`src/rtl/fpa_share_arbiter.sv`:
```
// fpa_share_arbiter: round-robin time-sharing of one fpa datapath among N requesters.
// Winning operands are registered into the unit. A LATENCY+1 deep tag pipe tracks
// which requester owns the result that is in flight. Results land in per-requester
// response buffers, which the requester drains through a valid/ready handshake.
// Optional: define FPA_SHARE_ARBITER_EXC_FLAGS_EN to add rsp_flags, a 4-bit
// {nan, inf, zero, subnormal} class per requester that is held with rsp_data.
module fpa_share_arbiter #(
  parameter int N       = 4,
  parameter int LATENCY = 1
) (
  input  logic            clk,
  input  logic            rst,
  input  logic [N-1:0]    req_valid,
  output logic [N-1:0]    req_ready,
  input  logic [N*32-1:0] req_a,
  input  logic [N*32-1:0] req_b,
  input  logic [N-1:0]    req_op,
  output logic [N-1:0]    rsp_valid,
  input  logic [N-1:0]    rsp_ready,
  output logic [N*32-1:0] rsp_data,
`ifdef FPA_SHARE_ARBITER_EXC_FLAGS_EN
  output logic [N*4-1:0]  rsp_flags,
`endif
  output logic [31:0]     fpa_number_A,
  output logic [31:0]     fpa_number_B,
  output logic            fpa_op,
  input  logic [31:0]     fpa_number_out
);

  localparam int IDW    = $clog2(N);
  localparam int STAGES = LATENCY + 1;

  logic [N-1:0]    busy_reg;
  logic [IDW-1:0]  rr_ptr_reg;
  logic [31:0]     opa_reg;
  logic [31:0]     opb_reg;
  logic            op_reg;
  logic [STAGES-1:0] tag_valid_reg;
  logic [IDW-1:0]  tag_id_reg [STAGES];
  logic [N-1:0]    rsp_valid_reg;
  logic [N*32-1:0] rsp_data_reg;

  logic [N-1:0]    eligible;
  logic [N-1:0]    grant_onehot;
  logic [IDW-1:0]  grant_idx;
  logic            grant_any;

  // A requester that is still waiting on its own result cannot issue again.
  assign eligible = req_valid & ~busy_reg & {N{~rst}};

  // Round-robin search from rr_ptr. Scanning offsets downward lets the nearest eligible index win.
  always_comb begin
    int idx;
    grant_any    = 1'b0;
    grant_idx    = '0;
    grant_onehot = '0;
    idx          = 0;
    for (int k = N - 1; k >= 0; k--) begin
      idx = int'(rr_ptr_reg) + k;
      if (idx >= N) idx = idx - N;
      if (eligible[idx]) begin
        grant_any = 1'b1;
        grant_idx = IDW'(idx);
      end
    end
    if (grant_any) grant_onehot = N'(1) << grant_idx;
  end

  assign req_ready    = grant_onehot;
  assign fpa_number_A = opa_reg;
  assign fpa_number_B = opb_reg;
  assign fpa_op       = op_reg;
  assign rsp_valid    = rsp_valid_reg;
  assign rsp_data     = rsp_data_reg;

  // Busy marks one outstanding op per requester, from accept until its response is consumed.
  always_ff @(posedge clk) begin
    if (rst) busy_reg <= '0;
    else     busy_reg <= (busy_reg | grant_onehot) & ~(rsp_valid_reg & rsp_ready);
  end

  // The pointer moves past the winner so the next search starts with its neighbour.
  always_ff @(posedge clk) begin
    if (rst) begin
      rr_ptr_reg <= '0;
    end else if (grant_any) begin
      rr_ptr_reg <= (grant_idx == IDW'(N - 1)) ? '0 : grant_idx + 1'b1;
    end
  end

  // The operand registers feeding the shared unit load only on accept and hold otherwise.
  always_ff @(posedge clk) begin
    if (rst) begin
      opa_reg <= '0;
      opb_reg <= '0;
      op_reg  <= 1'b0;
    end else if (grant_any) begin
      opa_reg <= req_a[32*int'(grant_idx) +: 32];
      opb_reg <= req_b[32*int'(grant_idx) +: 32];
      op_reg  <= req_op[grant_idx];
    end
  end

  // The tag pipe shifts every cycle and never stalls. Its last stage names the owner of fpa_number_out.
  always_ff @(posedge clk) begin
    if (rst) begin
      tag_valid_reg <= '0;
      for (int s = 0; s < STAGES; s++) tag_id_reg[s] <= '0;
    end else begin
      tag_valid_reg <= {tag_valid_reg[STAGES-2:0], grant_any};
      tag_id_reg[0] <= grant_idx;
      for (int s = 1; s < STAGES; s++) tag_id_reg[s] <= tag_id_reg[s-1];
    end
  end

`ifdef FPA_SHARE_ARBITER_EXC_FLAGS_EN
  logic [N*4-1:0] rsp_flags_reg;
  logic [3:0]     out_class;
  logic [7:0]     out_exp;
  logic           out_man_nz;

  assign out_exp    = fpa_number_out[30:23];
  assign out_man_nz = |fpa_number_out[22:0];
  assign out_class  = {(out_exp == 8'hFF) &  out_man_nz,
                       (out_exp == 8'hFF) & ~out_man_nz,
                       (out_exp == 8'h00) & ~out_man_nz,
                       (out_exp == 8'h00) &  out_man_nz};
  assign rsp_flags  = rsp_flags_reg;
`endif

  generate
    for (genvar gi = 0; gi < N; gi++) begin : g_rsp
      logic capture;
      assign capture = tag_valid_reg[LATENCY] && (tag_id_reg[LATENCY] == IDW'(gi));

      // Response buffer: filled from the unit when this requester's tag exits the pipe, and emptied by the handshake.
      always_ff @(posedge clk) begin
        if (rst) begin
          rsp_valid_reg[gi]          <= 1'b0;
          rsp_data_reg[32*gi +: 32]  <= '0;
        end else if (capture) begin
          rsp_valid_reg[gi]          <= 1'b1;
          rsp_data_reg[32*gi +: 32]  <= fpa_number_out;
        end else if (rsp_ready[gi]) begin
          rsp_valid_reg[gi]          <= 1'b0;
        end
      end

`ifdef FPA_SHARE_ARBITER_EXC_FLAGS_EN
      // The class flags are captured together with the data and held with it.
      always_ff @(posedge clk) begin
        if (rst)          rsp_flags_reg[4*gi +: 4] <= '0;
        else if (capture) rsp_flags_reg[4*gi +: 4] <= out_class;
      end
`endif
    end
  endgenerate

endmodule
```
`config.mk`:
```
export PLATFORM = asap7
export DESIGN_NAME = fpa_share_arbiter
export DESIGN_NICKNAME = d
export VERILOG_FILES = /design/src/rtl/fpa_share_arbiter.sv
export SDC_FILE = /design/constraint.sdc
export NUM_CORES = 1
export LEC_CHECK = 0
export BUFFER_PORTS_ARGS = -buffer_cell BUFx2_ASAP7_75t_R
export CAP_MARGIN = 30
export CELL_PAD_IN_SITES_DETAIL_PLACEMENT = 0
export CELL_PAD_IN_SITES_GLOBAL_PLACEMENT = 1
export CORE_AREA = 1.5 1.5 23.9 21.9
export CORNER = BC
export DETAILED_ROUTE_END_ITERATION = 12
export DIE_AREA = 0 0 25.4 23.4
export PLACE_DENSITY = 0.86
export SLEW_MARGIN = 20
export SYNTH_ARGS = -nofsm -noshare
export SYNTH_HDL_FRONTEND = slang
export SYNTH_SLANG_ARGS = --single-unit
```
`constraint.sdc`:
```
# times in ps, capacitances in fF
create_clock -name clk -period 290 [get_ports clk]
set_clock_uncertainty 15 [all_clocks]
set_input_delay 14.5 -clock clk [delete_from_list [all_inputs] [get_ports clk]]
set_output_delay 14.5 -clock clk [all_outputs]
set_load 2 [all_outputs]
```
==> flow_summary.toml, run 1 <==
[timing]
finalSetupTns_ps = -24.43
tightest_slew_ps = 195.8
slew_violations = 0
setup_ws_ps = -4.308
finalCritPeriodShare_pct = 101.5
setup_viol = 12
hold_violations = 9
holdWs_ps = -10.31
rsz0062_at_grt = "yes"
slew_headroom_pct = 38.82
fin_crit_ps = 294.3
fmax_ghz = 3.398

[cts]
cts_made_buffers = 14
cts_tree = "built"
htreeDepth = 1
insertion_delay_ps = 62
cts-root-buf = "BUFx8"
cts_max_path_buffers = 3
clk_pin_slew_ps = 14
cts_sinks = 209

[setup_path]
slowest_stage = "DFFHQNx1"
crit_top_cell = "BUFx3"
cp-startpoint = "busy_reg[0]$_SDFF_PP0_"
start_kind = "flip-flop"
worstPathCellList = "BUFx3 > NAND2x1 > OR4x1 > AO31x2 > NAND2x2 > INVx3 > BUFx12f > OR3x1 > INVx1 > BUFx3"
crit_path_end_kind = "primary output"
worstPathBufferInverterCount = 5
worstSetupPathType = "reg -> out"
cp_slowest_stage_delay_ps = 41
timing.rr.start = "busy_reg[1]$_SDFF_PP0_"
crit_required_ps = 261
cp_top_family = "simple AND/OR/NAND/NOR gates"
worstPathMaxFanout = 4
critPathArrivalTime_ps = 265

[placement]
io_buffers = 502
dp.cells = 1810
gp_congestion = 0.6064
dp_hpwl_um = 3884
place_area_sq_um = 192.0

[routing]
vias = 18718
dr.first_iter.drc_count = 469
drt_first_pass_iters = 5
drt-total-wl_um = 6905
drc_errors = 0
vias_per_cell = 6.982
post_drt_wl_per_cell_um = 2.576
ant_nets = 0

[final_layout]
fill_cells = 1778
drive_above_1_share_pct = 68.87
n_antenna_cell = 0
largest_reg_flops = 128
utilization_pct = 57.87
fin_area_sq_um = 262.0
final_cells = 2681
fin_nets = 2825
areaGrowthSynthToFinish_pct = 67.77

[floorplanning]
num_io_pins = 503
dieArea_sq_um = 594.4
fp.dieH_um = 23.40
placementRows = 75
dieWidth_um = 25.40
start_util_pct = 34.49
coreArea_sq_um = 452.7

[power]
ir_drop_v = 0.005522
p_per_area_nw_per_um2 = 13780
p_leak_nw = 167.6

[synthesis]
syn_avg_cell_area_sq_um = 0.1261
synth_area_leaders = "DFFHQNx1 (39%), OA211x2 (9.6%), AND3x1 (8.0%)"
yosysWarnings = 1
synth_flop_cell = "DFFHQNx1"
yosysMostFrequentCell = "DFFHQNx1"
synth_common_cells = "DFFHQNx1 (209), INVx1 (207), AND3x1 (142)"
synth_seq_area_share_pct = 39.03
synth_top_area_share_pct = 39.03
netlist_area_sq_um = 156.2
syn_inst = 1238
syn_nets = 1540
yosysTopAreaCell = "DFFHQNx1"
ys_ff_latch = 209
synth_cell_type_count = 29
async_flop_share_pct = 0

[global_route]
grt_max_degree = 75
grt_overflow = 0
grt_pass1_wl_um = 8063
grt_pass1_vias = 14457
track_usage_pct = 10.61

[run_status]
status = "finished, violations left"
violations = "hold timing, setup timing"

[run]
cap_violations = 0

[min_path]
hp-start = "req_b[107]"
min_path_type = "in -> reg"
## cell type report
class                      count  area (sq um)  area share, %
clock buffer                  22         5.613          2.143
clock inverter                 2        0.6415         0.2449
inverter                     211         9.404          3.590
multi-input combinational    709         77.41          29.55
sequential                   209         60.94          23.26
tap                          150         4.374          1.670
timing repair buffer        1378         103.6          39.54
## report_power, final
group	internal [W]	switching (W)	leakage (nW)
logic	0.000769	0.000611	128
registers	0.00122	0.0000454	34.0
clock network	0.000544	0.000418	5.73
total	0.00253	0.00107	168
## cell families (layout without fill, tap and decap cells)
family	Yosys count	after routing	share of synthesized area, %
flip-flops	209	209	39.03
AND/OR/NAND/NOR	373	373	21.08
AO/OA/AOI/OAI	336	336	28.32
buffers and inverters	320	1613	11.57
## timing repair
item	CTS	global route
cloned	3	2
hold buffers	373	448
pin swaps	8	7
setup endpoints to repair	4	12
setup buffers	12	9
hold endpoints to repair	206	65
resized for setup	18	15
## per-stage QoR
| stage | power [W] | setup WS (ps) |
|---|---|---|
| 2_1_floorplan | 0.002003 | 33.85 |
| 3_3_place_gp | 0.002241 | 20.68 |
| 3_5_place_dp | 0.002246 | 17.40 |
| 4_1_cts | 0.003351 | -4.174 |
| 5_1_grt | 0.003679 | -13.08 |
| 6_report | 0.003609 | -4.308 |
## worst paths after layout
check	cells past startpoint	end	slack, ps
worst min register to register	1	tag_id_reg[0][2]$_SDFF_PP0_	16
worst max register to register	10	fpa_number_B[7]$_SDFFE_PP0P_	-4
worst max-delay path	10	req_ready[0]	-4
worst min-delay path	5	fpa_number_B[11]$_SDFFE_PP0P_	-10
## cell usage in the layout, fill, tap and decap left out, types with 3 or more instances in the layout
cell         n
OA22x2       3
OR2x2       51
DFFHQNx1   209
BUFx3       34
OR3x1        3
BUFx12f      3
AO221x1      7
OR4x1        9
AND2x2      17
AO21x1      17
BUFx16f     14
AO22x1      50
AND3x1     142
OA211x2    129
BUFx8        3
NAND2x2      4
BUFx4f       4
NAND2x1    130
BUFx2     1322
OR3x2        4
NOR2x1      10
OA31x2      52
INVx3        4
INVx1      205
BUFx6f      14
OA21x2      72
## per-layer routing
| metal | vias up | track usage, % | wire length, um |
|---|---|---|---|
| M1 | 6731 | - | - |
| M2 | 9302 | 21.61 | 2018 |
| M3 | 2164 | 20.04 | 3167 |
| M4 | 497 | 6.669 | 1180 |
| M5 | 22 | 3.970 | 521 |
| M6 | 2 | 0.1752 | 17 |
| M7 | - | 0 | 0 |
## worst register-to-register path: cells and delay by family, from the launching register on
| family | cells | stage delay [ps] |
|---|---|---|
| simple gates | 4 | 106 |
| buf+inv | 3 | 64 |
| flops | 1 | 41 |
| compound gates | 3 | 60 |
Note: power is estimated with default switching activity, not from simulation.
==> run 2: changes to the inputs <==
- SKIP_LAST_GASP: default -> 1
==> flow_summary.toml, run 2 (synthesized netlist as in run 1, its figures left out) <==
[global_route]
grt_max_degree = 75
grt_pass1_wl_um = 8078
grt_pass1_vias = 14425
grt_overflow = 0
track_usage_pct = 10.64

[timing]
rsz0062_at_grt = "yes"
fmax_ghz = 3.296
fin_crit_ps = 303.4
slew_violations = 0
finalCritPeriodShare_pct = 104.6
setup_ws_ps = -13.37
hold_violations = 12
slew_headroom_pct = 48.90
finalSetupTns_ps = -122.4
tightest_slew_ps = 163.5
holdWs_ps = -7.328
setup_viol = 23

[setup_path]
timing.rr.start = "busy_reg[1]$_SDFF_PP0_"
cp_slowest_stage_delay_ps = 41
cp_top_family = "simple AND/OR/NAND/NOR gates"
slowest_stage = "DFFHQNx1"
worstPathCellList = "NAND2x1 > AND4x1 > OA21x2 > OA31x2 > BUFx3 > BUFx3 > AND3x1 > BUFx2 > OR2x2 > OA31x2"
crit_path_end_kind = "flip-flop"
start_kind = "flip-flop"
crit_required_ps = 328
critPathArrivalTime_ps = 341
worstPathMaxFanout = 37
r2r_slack_ps = -13
worstReg2RegEnd = "fpa_number_B[7]$_SDFFE_PP0P_"
worstSetupPathType = "reg -> reg"
worstRegToRegCells = 10
worstPathBufferInverterCount = 3

[floorplanning]
dieWidth_um = 25.40
placementRows = 75
start_util_pct = 34.49
fp.dieH_um = 23.40
dieArea_sq_um = 594.4
num_io_pins = 503
coreArea_sq_um = 452.7

[min_path]
hp-start = "req_a[100]"
min_path_type = "in -> reg"
holdPathStages = 5
min_to = "fpa_number_A[4]$_SDFFE_PP0P_"

[routing]
dr.first_iter.drc_count = 391
ant_nets = 0
vias_per_cell = 6.949
vias = 18657
drt-total-wl_um = 6972
drt_first_pass_iters = 4
drc_errors = 0
post_drt_wl_per_cell_um = 2.597

[run_status]
violations = "hold timing, setup timing"
status = "finished, violations left"

[power]
internal_power_w = 0.002532
p_sw_w = 0.001077
seq_power_share_pct = 35.2
p_comb_share_pct = 38.1
p_per_area_nw_per_um2 = 13770
switching_share_pct = 29.84
totalPowerFinal_w = 0.003609
ir_drop_v = 0.005522
clkPwrFrac_pct = 26.7
p_leak_nw = 167.7

[final_layout]
final_cells = 2685
drive_above_1_share_pct = 68.88
final_cell_mix = "BUFx2 (1323), DFFHQNx1 (209), INVx1 (205), AND3x1 (142), NAND2x1 (130)"
areaGrowthSynthToFinish_pct = 67.87
final_common_cell = "BUFx2"
fin_nets = 2829
n_antenna_cell = 0
fin_area_sq_um = 262.1
largest_reg_flops = 128

[cts]
insertion_delay_ps = 62
cts-root-buf = "BUFx8"
clk_pin_slew_ps = 13
htreeDepth = 1
cts_sinks = 209
cts_tree = "built"
cts_made_buffers = 14
cts_max_path_buffers = 3

[placement]
dp_hpwl_um = 3884
io_buffers = 502
place_ws_ps = 17.40
gp_congestion = 0.6064
dp.cells = 1810
place_area_sq_um = 192.0

[run]
cap_violations = 0
[run 2: area by class of cell]
cell class	instances	area [sq um]
clock buffer	22	5.613
clock inverter	2	0.6415
fill	1796	190.6
inverter	211	9.404
multi-input combinational	709	77.39
sequential	209	60.94
tap	150	4.374
timing repair buffer	1382	103.8
[run 2: timing repair]
action	CTS	global route
pin swaps	8	5
setup endpoints to repair	4	8
gates cloned	3	2
hold buffers	372	449
endpoints found under the hold margin	206	65
gates resized for setup	17	7
setup buffers	12	13
[run 2: power by group through the flow]
stage,combinational [W],clock [W],sequential [W]
floorplan,0.000706,0,0.00130
global placement,0.000941,0,0.00130
detailed placement,0.000946,0,0.00130
CTS,0.00111,0.000966,0.00127
global route,0.00141,0.000997,0.00127
finish,0.00138,0.000964,0.00127
[run 2: metal layers]
| metal | up-vias | routed length [um] | track usage, % |
|---|---|---|---|
| M1 | 6739 | - | - |
| M2 | 9294 | 2030 | 21.69 |
| M3 | 2127 | 3181 | 20.03 |
| M4 | 489 | 1211 | 6.747 |
| M5 | 6 | 544 | 3.930 |
| M6 | 2 | 3 | 0.1752 |
| M7 | - | 0 | 0 |
[run 2: worst max-delay path by stage]
stage	startpoint	end	cells after the start
finish	busy_reg[1]$_SDFF_PP0_	fpa_number_B[7]$_SDFFE_PP0P_	10
global route	busy_reg[1]$_SDFF_PP0_	fpa_number_B[7]$_SDFFE_PP0P_	10
CTS	busy_reg[0]$_SDFF_PP0_	req_ready[0]	10
detailed placement	busy_reg[1]$_SDFF_PP0_	fpa_number_A[8]$_SDFFE_PP0P_	9
global placement	busy_reg[1]$_SDFF_PP0_	fpa_number_B[10]$_SDFFE_PP0P_	8
floorplan	busy_reg[1]$_SDFF_PP0_	fpa_number_A[0]$_SDFFE_PP0P_	9
[run 2: through the flow]
stage | hold slack (ps) | util (%)
after global routing | -10.14 | 57.90
after global placement | 15.00 | 42.41
final | -7.328 | 57.90
after CTS | -36.32 | 50.28
after floorplan | 0.9787 | -
after detailed placement | 14.47 | 42.41
[run 2: worst min-delay path: stages]
cell,delay (ps)
BUFx2,11
BUFx2,13
BUFx2,12
AO22x1,14
OA31x2,17
==> run 3: changes to the inputs <==
- HOLD_SLACK_MARGIN: default -> 5.0
==> flow_summary.toml, run 3 (synthesized netlist as in run 1, its figures left out) <==
[setup_path]
crit_required_ps = 333
slowest_stage = "DFFHQNx1"
worstPathCellList = "NAND2x1 > BUFx3 > OR4x1 > OA31x2 > BUFx3 > BUFx4f > AO21x1 > OA22x2 > BUFx2 > OA21x2 > BUFx2"
start_kind = "flip-flop"
critPathArrivalTime_ps = 342
crit_path_end_kind = "flip-flop"
cp_slowest_stage_delay_ps = 42
worstSetupPathType = "reg -> reg"
worstPathMaxFanout = 39

[timing]
fmax_ghz = 3.342
fin_crit_ps = 299.2
hold_violations = 27
rsz0062_at_grt = "yes"
finalCritPeriodShare_pct = 103.2
finalSetupTns_ps = -58.25
slew_violations = 0
setup_ws_ps = -9.185
tightest_slew_ps = 153.4
holdWs_ps = -23.93
setup_viol = 16
slew_headroom_pct = 52.06

[routing]
post_drt_wl_per_cell_um = 2.578
route.m4.wl_um = 1157
drc_errors = 0
m3_length_um = 3178
drt_first_pass_iters = 4
ant_nets = 0
vias = 18552
drt-total-wl_um = 6901
wl_m2_um = 1987
dr.first_iter.drc_count = 319
vias_per_cell = 6.930

[placement]
gp_congestion = 0.6064
place_ws_ps = 17.40
io_buffers = 502
dp_hpwl_um = 3884

[floorplanning]
num_io_pins = 503
dieWidth_um = 25.40
fp.dieH_um = 23.40
placementRows = 75
start_util_pct = 34.49
coreArea_sq_um = 452.7
dieArea_sq_um = 594.4

[cts]
cts-root-buf = "BUFx8"
cts_sinks = 209
cts_made_buffers = 14
insertion_delay_ps = 62
clk_pin_slew_ps = 14
cts_tree = "built"
cts_max_path_buffers = 3
htreeDepth = 1

[power]
p_leak_nw = 167.4
ir_drop_v = 0.005536
p_per_area_nw_per_um2 = 13760

[final_layout]
areaGrowthSynthToFinish_pct = 67.45
multi_input_area_sq_um = 77.39
n_antenna_cell = 0
largest_reg_flops = 128
fin_nets = 2821
final_common_cell = "BUFx2"
drive_above_1_share_pct = 68.78
seqCellArea_sq_um = 60.94
fill_cells = 1795
final_cell_mix = "BUFx2 (1321), DFFHQNx1 (209), INVx1 (205), AND3x1 (142), NAND2x1 (130)"

[global_route]
grt_max_degree = 75
grt_pass1_vias = 14525
grt_overflow = 0
track_usage_pct = 10.73
grt_pass1_wl_um = 8133

[run_status]
violations = "hold timing, setup timing"
status = "finished, violations left"

[min_path]
min_path_type = "in -> reg"

[run]
cap_violations = 0
run 3: changes by cell type in the layout (fill, tap and decap cells not counted), sizes merged:
cell  before   now
BUF     1404  1396
run 3: worst max-delay path: cells and delay by family, from the launching register on:
family | cells | cell delay, ps
buffers and inverters | 5 | 84
AND/OR/NAND/NOR | 2 | 44
AO/OA/AOI/OAI | 4 | 92
flip-flops | 1 | 42
run 3: path summary, 6_finish.rpt:
path              depth (start not counted)                        start  slack, ps                            end
setup reg to reg                         11       busy_reg[1]$_SDFF_PP0_         -9  fpa_number_B[30]$_SDFFE_PP0P_
hold / removal                            4                    req_b[47]        -24  fpa_number_B[15]$_SDFFE_PP0P_
setup / recovery                         11       busy_reg[1]$_SDFF_PP0_         -9  fpa_number_B[30]$_SDFFE_PP0P_
hold reg to reg                           1  tag_id_reg[0][0]$_SDFF_PP0_         15    tag_id_reg[0][2]$_SDFF_PP0_
run 3: area by class of cell:
cell class | instances | share of cell area [%]
Clock buffer | 22 | 2.147
Inverter | 211 | 3.597
Multi-Input combinational cell | 709 | 29.60
Tap cell | 150 | 1.673
Sequential cell | 209 | 23.31
Timing Repair Buffer | 1374 | 39.43
Clock inverter | 2 | 0.2453
run 3: timing repair:
action | CTS | global route
gates cloned | 3 | 1
setup buffers | 12 | 8
hold buffers | 372 | 447
hold endpoints to repair | 206 | 68
resized for setup | 17 | 7
endpoints found under the setup margin | 4 | 9
pin swaps | 8 | 6
run 3: layer usage:
| metal | global-route usage (%) | vias up |
|---|---|---|
| M1 | - | 6723 |
| M2 | 21.53 | 9165 |
| M3 | 20.50 | 2113 |
| M4 | 6.922 | 531 |
| M5 | 3.823 | 16 |
| M6 | 0.1752 | 4 |
| M7 | 0 | - |
run 3: power by group:
part / total [W] / internal, W / switching, W
clock network: 0.000963 / 0.000544 / 0.000419
logic: 0.00137 / 0.000762 / 0.000606
registers: 0.00127 / 0.00122 / 0.0000452
total: 0.00360 / 0.00253 / 0.00107
run 3: stage by stage:
stage	cell area, sq um	util [%]	instances	power, W
detailed placement	192.0	42.41	1810	0.002246
global route	261.5	57.76	2677	0.003668
finish	261.5	57.76	2677	0.003598
CTS	227.6	50.28	2221	0.003341
global placement	192.0	42.41	1810	0.002241
floorplan	156.2	-	1238	0.002003
